--- config.mk ---
export PLATFORM = ihp-sg13g2
export DESIGN_NAME = inst_fetch
export DESIGN_NICKNAME = d
export VERILOG_FILES = /design/src/rtl/mips_pkg.sv /design/src/rtl/fetch_pc.sv /design/src/rtl/inst_fetch.sv
export SDC_FILE = /design/constraint.sdc
export NUM_CORES = 1
export LEC_CHECK = 0
export ABC_AREA = 1
export ABC_CLOCK_PERIOD_IN_PS = 3130
export BUFFER_PORTS_ARGS = -buffer_cell sg13g2_buf_2
export CAP_MARGIN = 20
export CORE_ASPECT_RATIO = 0.75
export CORE_MARGIN = 22
export CORE_UTILIZATION = 30
export CTS_CLUSTER_DIAMETER = 30
export DETAILED_ROUTE_END_ITERATION = 8
export SYNTH_ARGS = -nofsm -noshare
export SYNTH_HDL_FRONTEND = slang
export SYNTH_SLANG_ARGS = --single-unit
--- constraint.sdc ---
create_clock -name clk -period 3.13 [get_ports clk]
set_clock_uncertainty 0.1 [all_clocks]
set_input_delay 0.1565 -clock clk [delete_from_list [all_inputs] [get_ports clk]]
set_output_delay 0.1565 -clock clk [all_outputs]
set_load 0.005 [all_outputs]
--- src/rtl/mips_pkg.sv ---
// Shared definitions for the MIPS-style fetch path: access-size codes, reset PC,
// fetch FSM state encoding and instruction size.
package mips_pkg;

  localparam logic [1:0]  ACC_WORD   = 2'b00;
  localparam logic [31:0] RESET_PC   = 32'h8002_0000;
  localparam int          INST_BYTES = 4;

  typedef enum logic [1:0] {
    IDLE = 2'd0,
    REQ  = 2'd1,
    WAIT = 2'd2,
    HOLD = 2'd3
  } fetch_state_e;

endpackage

--- src/rtl/fetch_pc.sv ---
// Program counter register: loads RESET_PC on reset, advances by one instruction
// on request and takes a word-aligned redirect target (redirect has priority).
module fetch_pc #(
  parameter int                      ADDRESS_SIZE = 32,
  parameter logic [ADDRESS_SIZE-1:0] RESET_PC     = ADDRESS_SIZE'(mips_pkg::RESET_PC)
) (
  input  logic                    clk,
  input  logic                    rst,
  input  logic                    load_i,
  input  logic [ADDRESS_SIZE-1:0] target_i,
  input  logic                    inc_i,
  output logic [ADDRESS_SIZE-1:0] pc_o
);
  import mips_pkg::*;

  logic [ADDRESS_SIZE-1:0] pc_q;
  logic [ADDRESS_SIZE-1:0] pc_d;

  // Next PC: aligned redirect wins over sequential increment (wraps modulo 2^N).
  always_comb begin
    pc_d = pc_q;
    if (load_i) begin
      pc_d = target_i & ~ADDRESS_SIZE'(3);
    end else if (inc_i) begin
      pc_d = pc_q + ADDRESS_SIZE'(INST_BYTES);
    end
  end

  // PC register with asynchronous reset to the boot address.
  always_ff @(posedge clk or posedge rst) begin
    if (rst) begin
      pc_q <= RESET_PC;
    end else begin
      pc_q <= pc_d;
    end
  end

  assign pc_o = pc_q;

endmodule

--- src/rtl/inst_fetch.sv ---
// Instruction fetch stage: issues single-word reads at the PC, returns fetched
// words to decode over a valid/stall handshake and handles branch redirects,
// dropping any read that was already in flight when the redirect arrived.
module inst_fetch #(
  parameter int                      ADDRESS_SIZE = 32,
  parameter int                      DATA_SIZE    = 32,
  parameter int                      ACCESS_SIZE  = 2,
  parameter logic [ADDRESS_SIZE-1:0] RESET_PC     = ADDRESS_SIZE'(mips_pkg::RESET_PC)
) (
  input  logic                    clk,
  input  logic                    rst,
  output logic [ADDRESS_SIZE-1:0] mem_addr,
  output logic                    mem_en,
  output logic                    mem_wren,
  output logic [ACCESS_SIZE-1:0]  mem_acc_size,
  input  logic [DATA_SIZE-1:0]    mem_d_out,
  input  logic                    mem_busy,
  input  logic                    br_taken,
  input  logic [ADDRESS_SIZE-1:0] br_target,
  input  logic                    dec_stall,
  output logic                    inst_valid,
  output logic [DATA_SIZE-1:0]    inst,
  output logic [ADDRESS_SIZE-1:0] inst_pc
);
  import mips_pkg::*;

  fetch_state_e            state_q, state_d;
  logic                    squash_q, squash_d;
  logic                    valid_q, valid_d;
  logic [DATA_SIZE-1:0]    inst_q, inst_d;
  logic [ADDRESS_SIZE-1:0] inst_pc_q, inst_pc_d;
  // Word returned while decode still holds the previous one; parked here so the
  // visible output never changes under dec_stall.
  logic [DATA_SIZE-1:0]    hold_q, hold_d;
  logic [ADDRESS_SIZE-1:0] hold_pc_q, hold_pc_d;

  logic [ADDRESS_SIZE-1:0] pc;
  logic                    pc_load;
  logic                    pc_inc;
  logic                    slot_free;

  fetch_pc #(
    .ADDRESS_SIZE (ADDRESS_SIZE),
    .RESET_PC     (RESET_PC)
  ) u_fetch_pc (
    .clk      (clk),
    .rst      (rst),
    .load_i   (pc_load),
    .target_i (br_target),
    .inc_i    (pc_inc),
    .pc_o     (pc)
  );

  // The output slot can take a new word this edge if it is empty or being consumed.
  assign slot_free = !valid_q || !dec_stall;

  // Next-state, output-slot and PC control; redirect overrides everything else.
  always_comb begin
    state_d   = state_q;
    squash_d  = squash_q;
    valid_d   = valid_q && !slot_free;
    inst_d    = inst_q;
    inst_pc_d = inst_pc_q;
    hold_d    = hold_q;
    hold_pc_d = hold_pc_q;
    pc_load   = 1'b0;
    pc_inc    = 1'b0;

    case (state_q)
      IDLE: state_d = REQ;
      REQ: begin
        if (!mem_busy) state_d = WAIT;
      end
      WAIT: begin
        if (!mem_busy) begin
          if (squash_q) begin
            squash_d = 1'b0;
            state_d  = REQ;
          end else begin
            pc_inc = 1'b1;
            if (slot_free) begin
              inst_d    = mem_d_out;
              inst_pc_d = pc;
              valid_d   = 1'b1;
              state_d   = REQ;
            end else begin
              hold_d    = mem_d_out;
              hold_pc_d = pc;
              state_d   = HOLD;
            end
          end
        end
      end
      HOLD: begin
        if (slot_free) begin
          inst_d    = hold_q;
          inst_pc_d = hold_pc_q;
          valid_d   = 1'b1;
          state_d   = REQ;
        end
      end
      default: state_d = IDLE;
    endcase

    if (br_taken) begin
      pc_load   = 1'b1;
      pc_inc    = 1'b0;
      valid_d   = 1'b0;
      inst_d    = inst_q;
      inst_pc_d = inst_pc_q;
      hold_d    = hold_q;
      hold_pc_d = hold_pc_q;
      // A read still outstanding must be allowed to return and then be dropped;
      // if its data lands on this very edge it is simply discarded.
      if (state_q == WAIT && mem_busy) begin
        squash_d = 1'b1;
        state_d  = WAIT;
      end else begin
        squash_d = 1'b0;
        state_d  = IDLE;
      end
    end
  end

  // State, squash flag and output/hold registers; reset clears everything.
  always_ff @(posedge clk or posedge rst) begin
    if (rst) begin
      state_q   <= IDLE;
      squash_q  <= 1'b0;
      valid_q   <= 1'b0;
      inst_q    <= '0;
      inst_pc_q <= '0;
      hold_q    <= '0;
      hold_pc_q <= '0;
    end else begin
      state_q   <= state_d;
      squash_q  <= squash_d;
      valid_q   <= valid_d;
      inst_q    <= inst_d;
      inst_pc_q <= inst_pc_d;
      hold_q    <= hold_d;
      hold_pc_q <= hold_pc_d;
    end
  end

  assign mem_en       = (state_q == REQ);
  assign mem_addr     = pc;
  assign mem_wren     = 1'b0;
  assign mem_acc_size = ACCESS_SIZE'(ACC_WORD);
  assign inst_valid   = valid_q;
  assign inst         = inst_q;
  assign inst_pc      = inst_pc_q;

endmodule

--- ihp-sg13g2_excerpts/config.mk ---
# From ihp-sg13g2/config.mk (excerpt)
# A value set with ?= is a default, which the design's own settings replace.
export DONT_USE_CELLS += \
sg13g2_lgcp_1 \
sg13g2_sighold \
sg13g2_slgcp_1 \
sg13g2_dfrbp_2
export IO_PLACER_V ?= Metal2
export IO_PLACER_H ?= Metal3
export MIN_ROUTING_LAYER    ?= Metal2
export MAX_ROUTING_LAYER    ?= Metal5
--- ihp-sg13g2_excerpts/tech.lef ---
# From ihp-sg13g2/lef/sg13g2_tech.lef (excerpt)
LAYER Metal1
  TYPE ROUTING ;
  DIRECTION HORIZONTAL ;
  PITCH 0.42 ;
  WIDTH 0.16 ;
END Metal1
LAYER Metal2
  TYPE ROUTING ;
  DIRECTION VERTICAL ;
  PITCH 0.48 ;
  WIDTH 0.20 ;
END Metal2
LAYER Metal3
  TYPE ROUTING ;
  DIRECTION HORIZONTAL ;
  PITCH 0.42 ;
  WIDTH 0.20 ;
END Metal3
LAYER Metal4
  TYPE ROUTING ;
  DIRECTION VERTICAL ;
  PITCH 0.48 ;
  WIDTH 0.20 ;
END Metal4
LAYER Metal5
  TYPE ROUTING ;
  DIRECTION HORIZONTAL ;
  PITCH 0.42 ;
  WIDTH 0.20 ;
END Metal5
# From ihp-sg13g2/lef/sg13g2_stdcell.lef (excerpt)
SITE CoreSite
  CLASS CORE ;
  SIZE 0.48 BY 3.78 ;
END CoreSite
--- ihp-sg13g2_excerpts/setRC.tcl ---
# From ihp-sg13g2/setRC.tcl (excerpt)
# Resistance in kohm and capacitance in pF, per um of wire. Final timing uses extracted values instead.
set_layer_rc -layer Metal2 -resistance 2.53519E-03 -capacitance 1.69121E-04
set_layer_rc -layer Metal3 -resistance 1.54329E-03 -capacitance 1.82832E-04
set_layer_rc -layer Metal4 -resistance 6.31424E-04 -capacitance 1.66454E-04
set_layer_rc -layer Metal5 -resistance 6.84051E-04 -capacitance 8.57431E-05
set_wire_rc -signal -resistance 2.07259E-03 -capacitance 1.73072E-04
set_wire_rc -clock -resistance 2.48603E-03 -capacitance 1.44812E-04
--- ihp-sg13g2_excerpts/cells.lib ---
/* An excerpt, not the whole library; the values are those that the flow read. It holds, for a
   selection of cell families, the type with the most total area after synthesis of the first run.
   Some cells of the worst setup path after layout of the first run are included. Delay tables are
   given for some arcs of that path, cut to the rows and columns near its slews and loads. Other
   cells, attributes and tables are omitted. */
/* ihp-sg13g2/lib/sg13g2_stdcell_typ_1p20V_25C.lib */
library (sg13g2_stdcell_typ_1p20V_25C) {
  delay_model : table_lookup;
  capacitive_load_unit (1,pf);
  leakage_power_unit : "1pW";
  time_unit : "1ns";
  voltage_unit : "1V";
  nom_temperature : 25;
  nom_voltage : 1.2;
  operating_conditions (sg13g2_stdcell_typ_1p20V_25C) {
    process : 1;
    temperature : 25;
    voltage : 1.2;
  }
  lu_table_template (TIMING_DELAY_7x7ds1) {
    variable_1 : input_net_transition;
    variable_2 : total_output_net_capacitance;
  }
  cell (sg13g2_a21oi_1) {
    area : 9.072;
    cell_leakage_power : 114.477;
    pin (Y) {
      direction : "output";
      function : "!((A1*A2)+B1)";
    }
    pin (A1) {
      direction : "input";
      capacitance : 0.00301392;
      rise_capacitance : 0.00298592;
      fall_capacitance : 0.00304192;
    }
    pin (A2) {
      direction : "input";
      capacitance : 0.00304949;
      rise_capacitance : 0.00309582;
      fall_capacitance : 0.00300316;
    }
    pin (B1) {
      direction : "input";
      capacitance : 0.00287829;
      rise_capacitance : 0.0029488;
      fall_capacitance : 0.00280779;
    }
  }
  cell (sg13g2_dfrbpq_1) {
    area : 48.9888;
    cell_leakage_power : 510.516;
    pin (Q) {
      direction : "output";
      function : "IQ";
      timing () {
        related_pin : "CLK";
        timing_sense : non_unate;
        timing_type : rising_edge;
        cell_rise (TIMING_DELAY_7x7ds1) {
          index_1 ("0.0186, 0.0966, 0.174");
          index_2 ("0.001, 0.0234");
          values ( \
            "0.156312, 0.221556", \
            "0.193883, 0.259702", \
            "0.219552, 0.28525" \
          );
        }
      }
    }
    pin (CLK) {
      direction : "input";
      capacitance : 0.00276968;
      rise_capacitance : 0.00296935;
      fall_capacitance : 0.00253673;
    }
    pin (D) {
      direction : "input";
      capacitance : 0.00141962;
      rise_capacitance : 0.00140953;
      fall_capacitance : 0.00142972;
    }
    pin (RESET_B) {
      direction : "input";
      capacitance : 0.00508666;
      rise_capacitance : 0.00509659;
      fall_capacitance : 0.00507838;
    }
    ff (IQ,IQN) {
      clear : "RESET_B'";
      clocked_on : "CLK";
      next_state : "D";
    }
  }
  cell (sg13g2_inv_1) {
    area : 5.4432;
    pin (Y) {
      direction : "output";
      function : "!(A)";
      timing () {
        related_pin : "A";
        timing_sense : negative_unate;
        timing_type : combinational;
        cell_fall (TIMING_DELAY_7x7ds1) {
          index_1 ("0.0966, 0.174");
          index_2 ("0.001, 0.0234");
          values ( \
            "0.0396842, 0.11785", \
            "0.0504068, 0.151895" \
          );
        }
      }
    }
    pin (A) {
      direction : "input";
      capacitance : 0.00286745;
      rise_capacitance : 0.0029192;
      fall_capacitance : 0.00281571;
    }
  }
  cell (sg13g2_nand2_1) {
    area : 7.2576;
    cell_leakage_power : 81.2456;
    pin (Y) {
      direction : "output";
      function : "!(A*B)";
      timing () {
        related_pin : "A";
        timing_sense : negative_unate;
        timing_type : combinational;
        cell_rise (TIMING_DELAY_7x7ds1) {
          index_1 ("0.0186, 0.0966");
          index_2 ("0.001, 0.0234");
          values ( \
            "0.022718, 0.0868603", \
            "0.0437056, 0.129513" \
          );
        }
      }
    }
    pin (A) {
      direction : "input";
      capacitance : 0.00288593;
      rise_capacitance : 0.00292764;
      fall_capacitance : 0.00284422;
    }
    pin (B) {
      direction : "input";
      capacitance : 0.00297812;
      rise_capacitance : 0.00309603;
      fall_capacitance : 0.0028602;
    }
  }
  cell (sg13g2_nand2_2) {
    area : 10.8864;
    pin (Y) {
      direction : "output";
      function : "!(A*B)";
      timing () {
        related_pin : "A";
        timing_sense : negative_unate;
        timing_type : combinational;
        cell_fall (TIMING_DELAY_7x7ds1) {
          index_1 ("0.0186, 0.0966, 0.174");
          index_2 ("0.001, 0.0468");
          values ( \
            "0.027759, 0.128487", \
            "0.0486642, 0.169885", \
            "0.0604594, 0.205843" \
          );
        }
      }
    }
    pin (A) {
      direction : "input";
      capacitance : 0.00559162;
      rise_capacitance : 0.00568422;
      fall_capacitance : 0.00549903;
    }
    pin (B) {
      direction : "input";
      capacitance : 0.00571313;
      rise_capacitance : 0.00595231;
      fall_capacitance : 0.00547395;
    }
  }
  cell (sg13g2_nand3_1) {
    area : 9.072;
    pin (Y) {
      direction : "output";
      function : "!(A*B*C)";
      timing () {
        related_pin : "A";
        timing_sense : negative_unate;
        timing_type : combinational;
        cell_fall (TIMING_DELAY_7x7ds1) {
          index_1 ("0.0186, 0.0966");
          index_2 ("0.001, 0.0234, 0.039");
          values ( \
            "0.0439296, 0.180243, 0.273306", \
            "0.0694206, 0.217081, 0.310674" \
          );
        }
      }
    }
    pin (A) {
      direction : "input";
      capacitance : 0.00287977;
      rise_capacitance : 0.00291574;
      fall_capacitance : 0.0028438;
    }
    pin (B) {
      direction : "input";
      capacitance : 0.00300949;
      rise_capacitance : 0.00311491;
      fall_capacitance : 0.00290407;
    }
    pin (C) {
      direction : "input";
      capacitance : 0.00297917;
      rise_capacitance : 0.00310025;
      fall_capacitance : 0.00285809;
    }
  }
  cell (sg13g2_nand4_1) {
    area : 10.8864;
    pin (Y) {
      direction : "output";
      function : "!(A*B*C*D)";
      timing () {
        related_pin : "A";
        timing_sense : negative_unate;
        timing_type : combinational;
        cell_fall (TIMING_DELAY_7x7ds1) {
          index_1 ("0.0186, 0.0966, 0.174, 0.3294");
          index_2 ("0.001, 0.0234, 0.039, 0.0648");
          values ( \
            "0.0571422, 0.23621, 0.358715, 0.560983", \
            "0.0832838, 0.269501, 0.392465, 0.595222", \
            "0.101703, 0.302745, 0.426483, 0.629321", \
            "0.128065, 0.362824, 0.492718, 0.69756" \
          );
        }
      }
    }
    pin (A) {
      direction : "input";
      capacitance : 0.00287103;
      rise_capacitance : 0.00290247;
      fall_capacitance : 0.00283958;
    }
    pin (B) {
      direction : "input";
      capacitance : 0.00301034;
      rise_capacitance : 0.00310698;
      fall_capacitance : 0.00291369;
    }
    pin (C) {
      direction : "input";
      capacitance : 0.00302907;
      rise_capacitance : 0.00313842;
      fall_capacitance : 0.00291972;
    }
    pin (D) {
      direction : "input";
      capacitance : 0.00299934;
      rise_capacitance : 0.00312127;
      fall_capacitance : 0.00287742;
    }
  }
  cell (sg13g2_nor2_1) {
    area : 7.2576;
    cell_leakage_power : 82.9235;
    pin (Y) {
      direction : "output";
      function : "!(A+B)";
    }
    pin (A) {
      direction : "input";
      capacitance : 0.00304068;
      rise_capacitance : 0.00301218;
      fall_capacitance : 0.00306918;
    }
    pin (B) {
      direction : "input";
      capacitance : 0.00291906;
      rise_capacitance : 0.00299277;
      fall_capacitance : 0.00284534;
    }
  }
  cell (sg13g2_nor3_2) {
    area : 16.3296;
    pin (Y) {
      direction : "output";
      function : "!(A+B+C)";
      timing () {
        related_pin : "C";
        timing_sense : negative_unate;
        timing_type : combinational;
        cell_rise (TIMING_DELAY_7x7ds1) {
          index_1 ("0.0186, 0.0966, 0.174, 0.3294");
          index_2 ("0.001, 0.0468");
          values ( \
            "0.0462979, 0.253526", \
            "0.0695274, 0.282839", \
            "0.0837911, 0.313448", \
            "0.103388, 0.372808" \
          );
        }
      }
    }
    pin (A) {
      direction : "input";
      capacitance : 0.00575969;
      rise_capacitance : 0.00569391;
      fall_capacitance : 0.00582547;
    }
    pin (B) {
      direction : "input";
      capacitance : 0.0057518;
      rise_capacitance : 0.00575015;
      fall_capacitance : 0.00575344;
    }
    pin (C) {
      direction : "input";
      capacitance : 0.00557185;
      rise_capacitance : 0.00574315;
      fall_capacitance : 0.00540054;
    }
  }
  cell (sg13g2_o21ai_1) {
    area : 9.072;
    cell_leakage_power : 126.64;
    pin (Y) {
      direction : "output";
      function : "!((A1+A2)*B1)";
    }
    pin (A1) {
      direction : "input";
      capacitance : 0.00337155;
      rise_capacitance : 0.00346418;
      fall_capacitance : 0.00327892;
    }
    pin (A2) {
      direction : "input";
      capacitance : 0.0033406;
      rise_capacitance : 0.00352754;
      fall_capacitance : 0.00315366;
    }
    pin (B1) {
      direction : "input";
      capacitance : 0.00320963;
      rise_capacitance : 0.00329962;
      fall_capacitance : 0.00311964;
    }
  }
}
---- Yosys cells after proc, flatten, opt, wreduce, memory -nomap -nowiden ----
Cells that the tools add are included.
word-level totals
  register bits ........................... 164
  bits of input ports ..................... 69
  word-level logic and storage cells ...... 72
cells by class
  add/subtract/negate cells ............... 1
  equality and inequality tests ........... 11
  multiplexer cells ....................... 34
  bitwise operators ....................... 4
  reductions and logical operators ........ 14
operator list
  kind                                                              number
  32-bit 2-to-1 mux                                                 10
  32-bit case mux with 2 select lines                               2
  32-bit by 3-bit adder with 32-bit output (second input constant)  1
  2-bit 2-to-1 mux                                                  7
  1-bit 2-to-1 mux                                                  13
  2-bit != test (second input constant)                             4
  2-bit case mux with 4 select lines                                1
  3-bit != test (second input constant)                             2
  6-bit AND reduction                                               1
  2-bit nonzero test                                                3
  5-bit AND reduction                                               1
  2-bit == test (second input constant)                             2
  1-bit NOT                                                         4
  1-bit zero test                                                   3
  3-bit by 2-bit != test with 1-bit output (second input constant)  1
  3-bit AND reduction                                               1
  2-bit by 1-bit == test with 1-bit output (second input constant)  1
  1-bit logical AND                                                 2
  2-bit zero test                                                   1
  2-bit by 1-bit != test with 1-bit output (second input constant)  1
  1-bit case mux with 2 select lines                                1
  2-bit AND reduction                                               1
  1-bit logical OR                                                  1

---- Logic depth before layout (Yosys ltp) ----
Gate-level depths: netlist of the first run.
  depth in word-level cells ............... 9
  gate-level depth with buffers ........... 14
  mapped depth without buffers ............ 14

---- Modules after synthesis ----
A second synthesis of the first run with hierarchy kept.
unflattened totals
  cells, all modules ...................... 928
  area total of the unflattened synthesis .. 14791.8 sq um
by module, submodules not included
  module      instances  cells an instance  area an instance (sq um)  seq. area each (sq um)
  inst_fetch  1          728                11748.2                   6466.5
  fetch_pc    1          200                3043.5                    1469.7

---- Worst setup path after synthesis of the first run ----
Ideal clock, no wire load.
  path kind ............................... register -> register
  start ................................... register u_fetch_pc.pc_q[2], in the netlist u_fetch_pc.pc_o[2]
  end ..................................... register u_fetch_pc.pc_q[31], in the netlist u_fetch_pc.pc_o[31]
  arrival ................................. 1918 ps
  required time ........................... 2912 ps
  path slack .............................. 993 ps
  cell stages (with the launch flop) ...... 15
  path buffers ............................ 0
  cell sequence ........................... dfrbpq_1 > nand2_2 > nor3_2 > nand4_1 > nor3_2 > nand4_1 > nor3_2 > nand4_1 > nor3_2 > nand4_1 > nor3_2 > nand2_2 > nand2_1 > nand3_1 > nand2_1
between the ends
  word-level cells in the longest chain between the ends .. 3
RTL lines
  what                                      line            text
  from (decl)                               fetch_pc.sv:16  logic [ADDRESS_SIZE-1:0] pc_q;
  from (signal assigned)                    fetch_pc.sv:34  pc_q <= pc_d;
  32-bit by 3-bit adder with 32-bit output  fetch_pc.sv:25  pc_d = pc_q + ADDRESS_SIZE'(INST_BYTES);
  32-bit 2-to-1 mux                         fetch_pc.sv:24  end else if (inc_i) begin
  32-bit 2-to-1 mux                         fetch_pc.sv:22  if (load_i) begin
Every way passes these cells. The select of a mux whose other input is x is not followed.
A chain may end at the register's enable or synchronous reset.

---- Worst setup path in the final report of the first run ----
  start ................................... register u_fetch_pc.pc_q[2], in the netlist u_fetch_pc.pc_o[2]
  end ..................................... register u_fetch_pc.pc_q[30], in the netlist u_fetch_pc.pc_o[30]
The elaborated chain is that of the path after synthesis.

---- Use of the excerpt's cells after synthesis of the first run ----
cells by type
  cell type         number  area of all instances (sq um)
  dfrbpq_1          158     7740.2
  nand2_1           164     1190.2
  a21oi_1           116     1052.4
  nor2_1            123     892.7
  o21ai_1           90      816.5
  nand3_1           49      444.5
  inv_1             80      435.5
  nor3_2            5       81.6
  nand4_1           4       43.5
  nand2_2           2       21.8
  other types (12)  80      642.1
  all cells         871     13361.1

---- Slew, load and delay along the final worst setup path of the first run ----
Extracted parasitics: loads include the wires, and delays are computed at the effective capacitance, not at the whole load.
launch
  path kind ............................... register -> register
  launch clock arrival .................... 0.3712 ns
arcs
  cell type  pins    edge in and out  wire delay to the input (ns)  slew at the input (ns)  fanout  output load (pF)  cell delay (ns)  output arrival (ns)
  dfrbpq_1   CLK->Q  rise->rise       0.0000                        0.0288                  5       0.0221            0.2226           0.5938
  nand2_2    A->Y    rise->fall       0.0001                        0.0965                  3       0.0150            0.0857           0.6796
  nor3_2     C->Y    fall->rise       0.0002                        0.0662                  3       0.0147            0.1234           0.8032
  nand4_1    A->Y    rise->fall       0.0002                        0.1274                  4       0.0185            0.2406           1.0439
  nor3_2     C->Y    fall->rise       0.0002                        0.2364                  2       0.0086            0.1323           1.1764
  nand4_1    A->Y    rise->fall       0.0001                        0.1171                  4       0.0241            0.2838           1.4603
  nor3_2     C->Y    fall->rise       0.0004                        0.2890                  4       0.0237            0.2263           1.6870
  nand4_1    A->Y    rise->fall       0.0006                        0.2094                  2       0.0161            0.2480           1.9357
  nor3_2     C->Y    fall->rise       0.0003                        0.2247                  4       0.0153            0.1657           2.1017
  nand4_1    A->Y    rise->fall       0.0000                        0.1510                  4       0.0233            0.2920           2.3937
  nor3_2     C->Y    fall->rise       0.0004                        0.2843                  3       0.0138            0.1698           2.5640
  inv_1      A->Y    rise->fall       0.0001                        0.1511                  2       0.0072            0.0736           2.6377
  nand2_1    A->Y    fall->rise       0.0000                        0.0508                  1       0.0040            0.0412           2.6789
  nand3_1    A->Y    rise->fall       0.0000                        0.0382                  1       0.0033            0.0648           2.7437
  nand2_1    A->Y    fall->rise       0.0000                        0.0631                  1       0.0041            0.0452           2.7889
end of the path
  arrival ................................. 2.7890 ns
  required time ........................... 3.2758 ns
  path slack .............................. 0.4868 ns

==> impl_metrics.ini, run 1 <==
[run_status]
status = finished, violations left
violations = fanout limit

[sta]
worstMarginPinSlew_ns = 0.5164
max_freq_ghz = 0.3783
setup_viol = 0
finalSetupTns_ns = 0
drv_fanout = 1
fin_hold_ws_ns = 0.1065
hold_viol = 0
min_period_over_period = 0.8445
min_period_ns = 2.643
maxSlewHeadroom = 0.7940
setup_ws_ns = 0.4868
rsz0062_at_grt = no
final-max-slew-violation-count = 0

[routing]
wl_per_cell_um = 25.78
num_vias = 6652
post_drt_via_cell_ratio = 5.553
routed_wl_mm = 30.89
drc = 0
detail-route-antenna-nets = 0
first_pass_iters = 5
drtIter0Drc = 251

[setup_path]
arrival_ns = 2.79
cpMaxStageDelayCell = nand4_1
crit_top_cell = nor3_2
rr_startpoint = u_fetch_pc.pc_o[2]
worstPathMaxFanout = 5
crit_path_cell_trace = nand2_2 -> nor3_2 -> nand4_1 -> nor3_2 -> nand4_1 -> nor3_2 -> nand4_1 -> nor3_2 -> nand4_1 -> nor3_2 -> inv_1 -> nand2_1 -> nand3_1 -> nand2_1
crit_start = u_fetch_pc.pc_o[2]
endpoint_kind = register
reg2reg_depth = 14
critPathMaxStageDelay_ns = 0.29
critPathLaunchType = register
critPathKind = register to register
crit_required_ns = 3.28

[finish]
synthToLayoutAreaGrowth_pct = 33.12
nNetsFinal = 1267
instances_no_fill = 1198
multi_input_area_mm2 = 0.004692
final_common_cell = nand2_1
seq_area_mm2 = 0.007740
final_cell_mix = nand2_1, buf_2, dfrbpq_1, nor2_1, a21oi_1
n_fill_cell = 2762
layout-drive-gt1-share = 0.1903
insertedDiodeCount = 0

[clock_network]
post_cts_resized = 0
numCtsBuffers = 49
ctsHtreeMaxLevel = 5
worstSkewPairLatency_ns = 0.37
cts_tree = built
cts_hold_buffers = 68
path_clk_slew_ns = 0.03
clk_path_buf_depth = 3
root_buffer = buf_8
clkSinkCount = 158
cts_setup_buffers = 0

[placed_design]
place_ws_ns = 0.5385
port_buffers = 160
place.detailed.hpwl_mm = 23.24
placed_cells = 1079
gp_congestion = 0.5142

[die]
core_area_mm2 = 0.04416
taps = 0
die_y_um = 226.8
initial_core_util = 0.3026
dieArea_mm2 = 0.06524
row_count = 48
ios = 170
dieWidth_um = 287.7

[yosys]
synth_top_area_share = 0.5793
yosys.cell_types.count = 22
synth_area_leaders = dfrbpq_1, nand2_1, a21oi_1
synth_seq_cells = 158
synth_top_area_cell = dfrbpq_1
syn_inst = 871
ys_warn_count = 1
synth-seq-area-share = 0.5793
synth_area_per_cell_um2 = 15.34
syn-cell-area_mm2 = 0.01336

[min_path]
hold_depth = 7
hp-start = dec_stall
min_path_type = input pin to register

[grt]
groute.usage.overall = 0.06335
grt_first_pass_wirelength_mm = 47.93
grt_max_degree = 17
antenna_found_initial = 0
grt-ovfl-total = 0
grt_pass1_vias = 7057

[power_and_ir_drop]
power_density_mw_per_mm2 = 370.9
ir_worst_vdd_mv = 11.16
p_leak_uw = 1.764
totalPowerFinal_uw = 6597

[job]
cap_violations = 0
## synthesized netlist by cell type (all sizes together)
| master | instances |
|---|---|
| nand4 | 4 |
| nand3b | 1 |
| nor2b | 1 |
| xnor2 | 1 |
| a21oi | 116 |
| nand3 | 49 |
| o21ai | 90 |
| nand2b | 1 |
| a22oi | 5 |
| nand2 | 166 |
| nor2 | 124 |
| inv | 87 |
| buf | 59 |
| dfrbpq | 158 |
| nor3 | 6 |
| a221oi | 2 |
| tielo | 1 |
## area by class of cell
class                           count  area share
Sequential cell                   158      0.4352
Multi-Input combinational cell    566      0.2638
Timing Repair Buffer              329      0.1856
Clock buffer                       49     0.08457
Inverter                           87     0.02744
Tie cell                            7    0.002856
Clock inverter                      2   0.0006121
## routing by layer
| layer | track usage | vias to the layer above | routed length, um |
|---|---|---|---|
| Metal2 | 0.1480 | 2978 | 15990 |
| Metal1 | - | 3593 | - |
| Metal3 | 0.1087 | 81 | 14460 |
| Metal5 | 0 | - | 0 |
| Metal4 | 0.0003987 | 0 | 444 |
## kinds of logic after synthesis
logic type	after synthesis	synth area share
other	1	0.0005432
AO/OA/AOI/OAI	213	0.1461
flip-flops	158	0.5793
AND/OR/NAND/NOR	352	0.2040
buffers and inverters	146	0.06899
XOR/XNOR	1	0.001086
## final timing paths
kind / end / slack [ns]
setup / recovery: u_fetch_pc.pc_o[30] / 0.49
hold / removal: state_q[1] / 0.11
setup reg to reg: u_fetch_pc.pc_o[30] / 0.49
hold reg to reg: hold_pc_q[2] / 0.19
max in group asynchronous: inst_pc[6] / 1.72
min in group asynchronous: inst[8] / 0.33
## critical path: cells and delay by family, from the launching register on
family,cells,cell delay [ns]
simple gates,13,2.12
flops,1,0.22
buf+inv,1,0.07
## metrics by stage
stage          area, um^2  utilization
3_5_place_dp        15160       0.3434
2_1_floorplan       13410            -
5_1_grt             17790       0.4028
3_3_place_gp        15160       0.3434
6_report            17790       0.4028
4_1_cts             17790       0.4028
## state kept, by name (all words and copies together) (netlist names)
name             flops
hold_q              32
inst                32
hold_pc_q           30
inst_pc             30
u_fetch_pc.pc_o     30
state_q              2
inst_valid           1
squash_q             1
## where the power goes
| group | internal [uW] | total, uW | switching [uW] |
|---|---|---|---|
| clock | 1520 | 2220 | 698 |
| sequential | 3300 | 3470 | 175 |
| combinational | 458 | 907 | 449 |
(Power assumes the default switching activity.)
==> run 2, diff against run 1 <==
--- a/config.mk
+++ b/config.mk
@@ -6,7 +6,7 @@
 export NUM_CORES = 1
 export LEC_CHECK = 0
 export ABC_AREA = 1
-export ABC_CLOCK_PERIOD_IN_PS = 3130
+export ABC_CLOCK_PERIOD_IN_PS = 2360
 export BUFFER_PORTS_ARGS = -buffer_cell sg13g2_buf_2
 export CAP_MARGIN = 20
 export CORE_ASPECT_RATIO = 0.75
==> constraint.sdc (replaced) <==
create_clock -name clk -period 2.36 [get_ports clk]
set_clock_uncertainty 0.1 [all_clocks]
set_input_delay 0.118 -clock clk [delete_from_list [all_inputs] [get_ports clk]]
set_output_delay 0.118 -clock clk [all_outputs]
set_load 0.005 [all_outputs]
==> run 2 against run 1 <==
The flow finishes with violations (fanout limit, setup timing). Register-to-register slack got worse by 0.52 ns. Clock-buffer cell count is the same. Non-clock buffer count is 37 higher. Via count is 2.4% higher. Clock power rose by 32%. Combinational power up 35%. Sequential cell count unchanged. Core utilization is 0.79 points higher. Fmax is 11% higher. Largest power group unchanged.
==> impl_metrics.ini, run 2 (same netlist as run 1, synthesis figures left out) <==
[setup_path]
critPathMaxStageDelay_ns = 0.19
crit_required_ns = 2.51
reg2reg_depth = 28
rr_startpoint = u_fetch_pc.pc_o[3]
arrival_ns = 2.54
endpoint_kind = register
cpMaxStageDelayCell = dfrbpq_2
r2r_slack_ns = -0.03
critPathLaunchType = register
reg2reg_to = u_fetch_pc.pc_o[8]
worstPathMaxFanout = 3
crit_top_cell = buf_1
critPathKind = register to register

[routing]
detail-route-antenna-nets = 0
routed_wl_mm = 31.84
first_pass_iters = 4
post_drt_via_cell_ratio = 5.513
drtIter0Drc = 269
num_vias = 6809
wl_per_cell_um = 25.78
drc = 0

[die]
ios = 170
dieArea_mm2 = 0.06524
taps = 0
row_count = 48
dieWidth_um = 287.7
initial_core_util = 0.3026
core_area_mm2 = 0.04416
die_y_um = 226.8

[sta]
worstMarginPinSlew_ns = 0.5962
rsz0062_at_grt = yes
min_period_ns = 2.389
setup_viol = 2
max_freq_ghz = 0.4185
setup_ws_ns = -0.02945
min_period_over_period = 1.012
fin_hold_ws_ns = 0.1056
drv_fanout = 1
final-max-slew-violation-count = 0
finalSetupTns_ns = -0.04336
hold_viol = 0
maxSlewHeadroom = 0.7622

[finish]
nNetsFinal = 1304
fin_util = 0.4108
seq_area_mm2 = 0.007746
synthToLayoutAreaGrowth_pct = 35.74
final_common_cell = buf_2
multi_input_area_mm2 = 0.004703
n_fill_cell = 2711
final_cell_mix = buf_2, nand2_1, dfrbpq_1, nor2_1, buf_1
design_area_mm2 = 0.01814
insertedDiodeCount = 0
layout-drive-gt1-share = 0.2008

[job]
cap_violations = 0

[grt]
antenna_found_initial = 0
grt_pass1_vias = 7043
grt_first_pass_wirelength_mm = 47.84
groute.usage.overall = 0.06363
grt-ovfl-total = 0
grt_max_degree = 17

[min_path]
hold_end = state_q[1]
min_path_type = input pin to register
hp-start = dec_stall
hold_depth = 7

[run_status]
violations = fanout limit, setup timing
status = finished, violations left

[clock_network]
worstSkewPairLatency_ns = 0.37
clkSinkCount = 158
numCtsBuffers = 49
clk_path_buf_depth = 3
path_clk_slew_ns = 0.03
ctsHtreeMaxLevel = 5
cts_tree = built
root_buffer = buf_8

[power_and_ir_drop]
ir_worst_vdd_mv = 15.36
p_leak_uw = 1.754
power_density_mw_per_mm2 = 483.0
totalPowerFinal_uw = 8759

[placed_design]
placed_cell_area_mm2 = 0.01525
place.detailed.hpwl_mm = 23.57
port_buffers = 160
gp_congestion = 0.5149
run 2: critical path, delay by kind of cell, from the launching register on:
family / cells / cell delay, ns
buffers and inverters: 21 / 1.50
DFF: 1 / 0.19
and+or+nand+nor: 7 / 0.48
run 2: area by class of cell:
class	instances	share of cell area
tie cells	7	0.002801
inverters	87	0.02711
clock buffers	49	0.08293
repair buffers	366	0.2002
multi-input cells	566	0.2593
flip-flops and latches	158	0.4271
clock inverters	2	0.0006002
run 2: how the worst max path moves through the flow:
stage                       startpoint                  end  cells after the start
global route        u_fetch_pc.pc_o[2]   u_fetch_pc.pc_o[8]                     28
CTS                 u_fetch_pc.pc_o[3]  u_fetch_pc.pc_o[31]                     16
finish              u_fetch_pc.pc_o[3]   u_fetch_pc.pc_o[8]                     28
global placement    u_fetch_pc.pc_o[3]  u_fetch_pc.pc_o[31]                     14
detailed placement  u_fetch_pc.pc_o[3]  u_fetch_pc.pc_o[31]                     14
floorplan           u_fetch_pc.pc_o[2]  u_fetch_pc.pc_o[31]                     14
run 2: per-stage QoR:
stage	cells	setup WS (ns)
4_1_cts	1206	0.07424
5_1_grt	1235	-0.1895
2_1_floorplan	877	0.2235
3_5_place_dp	1084	-0.1029
6_report	1235	-0.02945
3_3_place_gp	1084	-0.04834
run 2: per-layer routing:
| layer | track usage | vias to the layer above | routed length (um) |
|---|---|---|---|
| Metal5 | 0 | - | 0 |
| Metal4 | 0 | 0 | 278 |
| Metal3 | 0.1119 | 76 | 14980 |
| Metal2 | 0.1457 | 3069 | 16590 |
| Metal1 | - | 3664 | - |
run 2: power breakdown:
part	internal, uW	switching (uW)	total [uW]
registers	4380	222	4600
logic	616	608	1220
clock network	2010	923	2940
total	7000	1750	8760
run 2: repair_timing:
action                                 4_1_cts  5_1_grt
pin swaps                                    2        1
setup endpoints to repair                    6        6
hold buffers                                68        0
endpoints found under the hold margin       99        0
setup buffers                                3       29
gates cloned                                 0        0
gates resized for setup                      0        7
==> run 3, diff against run 2 <==
--- a/config.mk
+++ b/config.mk
@@ -5,7 +5,6 @@
 export SDC_FILE = /design/constraint.sdc
 export NUM_CORES = 1
 export LEC_CHECK = 0
-export ABC_AREA = 1
 export ABC_CLOCK_PERIOD_IN_PS = 2360
 export BUFFER_PORTS_ARGS = -buffer_cell sg13g2_buf_2
 export CAP_MARGIN = 20
==> run 3 against run 2 <==
The flow finishes with violations (fanout limit). Sequential share of layout area up 0.74 points. Sequential cell count did not move. Clock power is essentially flat. Global-route usage is 0.097 points lower. Combinational power shrank 21%. Wire length decreased by 2.4%. Largest cell class unchanged.
==> impl_metrics.ini, run 3 <==
[clock_network]
cts_setup_buffers = 0
cts_tree = built
worstSkewPairLatency_ns = 0.38
root_buffer = buf_8
ctsHtreeMaxLevel = 5
numCtsBuffers = 49
clk_path_buf_depth = 3
clkSinkCount = 158
path_clk_slew_ns = 0.03
cts_hold_buffers = 71
post_cts_resized = 0

[setup_path]
critPathLaunchType = register
arrival_ns = 2.20
worstPathMaxFanout = 8
cp.buffers_inverters = 2
cpMaxStageDelayCell = dlygate4sd3_1
cp_top_family = simple AND/OR/NAND/NOR gates
endpoint_kind = register
critPathMaxStageDelay_ns = 0.39
critPathKind = register to register
crit_required_ns = 2.51
crit_path_cell_trace = nor2b_2 -> nand4_1 -> buf_1 -> nor4_1 -> xnor2_1 -> o21ai_1 -> dlygate4sd3_1

[placed_design]
placed_cells = 922
place_ws_ns = 0.4831
placed_cell_area_mm2 = 0.01514
port_buffers = 160
gp_congestion = 0.5454
place.detailed.hpwl_mm = 23.25

[finish]
insertedDiodeCount = 0
design_area_mm2 = 0.01782
fin_util = 0.4003
layout-drive-gt1-share = 0.2203
final_common_cell = buf_2
synthToLayoutAreaGrowth_pct = 31.18
nNetsFinal = 1113
final_cell_mix = buf_2, dfrbpq_1, a21oi_1, buf_1, nor2_1
instances_no_fill = 1044

[sta]
maxSlewHeadroom = 0.7386
setup_ws_ns = 0.3152
drv_fanout = 1
hold_viol = 0
rsz0062_at_grt = no
setup_viol = 0
min_period_ns = 2.045
max_freq_ghz = 0.4890
min_period_over_period = 0.8664
worstMarginPinSlew_ns = 0.6555
finalSetupTns_ns = 0
final-max-slew-violation-count = 0

[grt]
antenna_found_initial = 0
grt_max_degree = 17
grt_pass1_vias = 6497
grt-ovfl-total = 0
groute.usage.overall = 0.06266
grt_first_pass_wirelength_mm = 46.99

[die]
taps = 0
initial_core_util = 0.3052
dieArea_mm2 = 0.06612
core_area_mm2 = 0.04450
die_y_um = 228.3
dieWidth_um = 289.7
row_count = 48
ios = 170

[yosys]
synth_seq_cells = 158
synth_area_per_cell_um2 = 18.71
syn_inst = 726
synthMuxAreaShare = 0.08283
synth-simple-area-share = 0.1524
synth_most_common_cell = dfrbpq_1
synth_comb_area_leader = simple AND/OR/NAND/NOR gates
synth_xor_area_frac = 0.02565
synth_area_leaders = dfrbpq_1, a21oi_1, mux2_1
ys_warn_count = 1
synth_commonest_cells = dfrbpq_1, a21oi_1, nor2_1
synth_top_area_share = 0.5699
syn-cell-area_mm2 = 0.01358
yosys.cell_types.count = 33
synth_compound_area_frac = 0.1092
synth_flop_cell = dfrbpq_1
synth_top_area_cell = dfrbpq_1
synth-seq-area-share = 0.5699

[power_and_ir_drop]
power_density_mw_per_mm2 = 468.7
seqPwrFrac = 0.534
ir_worst_vdd_mv = 4.895
clkPwrFrac = 0.350
switching_share = 0.1881
p_int_uw = 6778
p_leak_uw = 1.802
p_comb_frac = 0.115
p_switching_uw = 1571

[routing]
wl_metal3_mm = 14.69
metal2_length_mm = 15.79
wl_per_cell_um = 29.78
drc = 0
routed_wl_mm = 31.09
num_vias = 6019
metal4_wirelength_um = 603
post_drt_via_cell_ratio = 5.765
first_pass_iters = 4
detail-route-antenna-nets = 0
drtIter0Drc = 252

[run_status]
status = finished, violations left
violations = fanout limit

[job]
cap_violations = 0

[min_path]
min_path_type = input pin to asynchronous set/reset pin
==> run 3: changes by cell type after synthesis, moves of 8 or more <==
cell     previous run  this run
nor2_1            123        73
and2_1              0        60
buf_2               0        17
buf_8               0         9
xor2_1              0         8
nand2_1           164        44
inv_1              80         9
nand3_1            49        15
o21ai_1            90        34
a21oi_1           116       125
mux2_1              0        62
xnor2_1             1        16
buf_1              58        40
==> run 3: area by class of cell <==
type,instances,area (um^2)
fill,2699,26690
sequential,158,7740
multi-input combinational,485,5026
timing repair buffer,334,3433
clock buffer,49,1504
tie,7,50.80
inverter,9,50.80
clock inverter,2,10.89
==> run 3: kinds of logic (layout without fill, tap and decap cells) <==
| group | count (synthesis) | count (layout) |
|---|---|---|
| and+or+nand+nor | 237 | 237 |
| AOI/OAI and AO/OA | 162 | 162 |
| DFF | 158 | 158 |
| buffers and inverters | 82 | 394 |
| muxes | 62 | 62 |
| xor gates and xnor gates | 24 | 24 |
| other | 1 | 7 |
==> run 3: worst register-to-register path, stage delays in order, from the launching register on <==
cell and delay, ns:
dfrbpq_1 0.24, nor2b_2 0.23, nand4_1 0.38, buf_1 0.19, nor4_1 0.17, xnor2_1 0.13
o21ai_1 0.08, dlygate4sd3_1 0.39
==> run 3: worst paths after layout <==
path	from	endpoint	slack, ns	cells after the start
min in group clk	br_target[21]	u_fetch_pc.pc_o[21]	0.18	4
hold / removal	rst	inst_valid	0.11	3
hold reg to reg	inst[29]	inst[29]	0.20	2
setup reg to reg	state_q[1]	u_fetch_pc.pc_o[23]	0.32	7
setup / recovery	state_q[1]	u_fetch_pc.pc_o[23]	0.32	7
max in group asynchronous	rst	inst[15]	1.51	5
==> run 3: metal layers <==
metal / vias to the layer above / GRT usage / share of wire
Metal5: - / 0 / 0
Metal1: 3213 / - / -
Metal4: 0 / 0.002654 / 0.019
Metal2: 2736 / 0.1445 / 0.51
Metal3: 70 / 0.1077 / 0.47
==> run 3: power by group through the flow <==
stage	Combinational (uW)	Sequential (uW)	Clock (uW)
6_report	961	4460	2930
2_1_floorplan	362	4440	0
3_3_place_gp	895	4480	0
3_5_place_dp	904	4490	0
4_1_cts	993	4470	2960
5_1_grt	1090	4510	3090
==> run 3: metrics by stage <==
| stage | total power, uW | hold slack (ns) |
|---|---|---|
| 4_1_cts | 8423 | 0.1121 |
| 3_3_place_gp | 5379 | 0.1885 |
| 5_1_grt | 8688 | 0.1057 |
| 6_report | 8350 | 0.1100 |
| 3_5_place_dp | 5397 | 0.1861 |
| 2_1_floorplan | 4806 | 0.1055 |
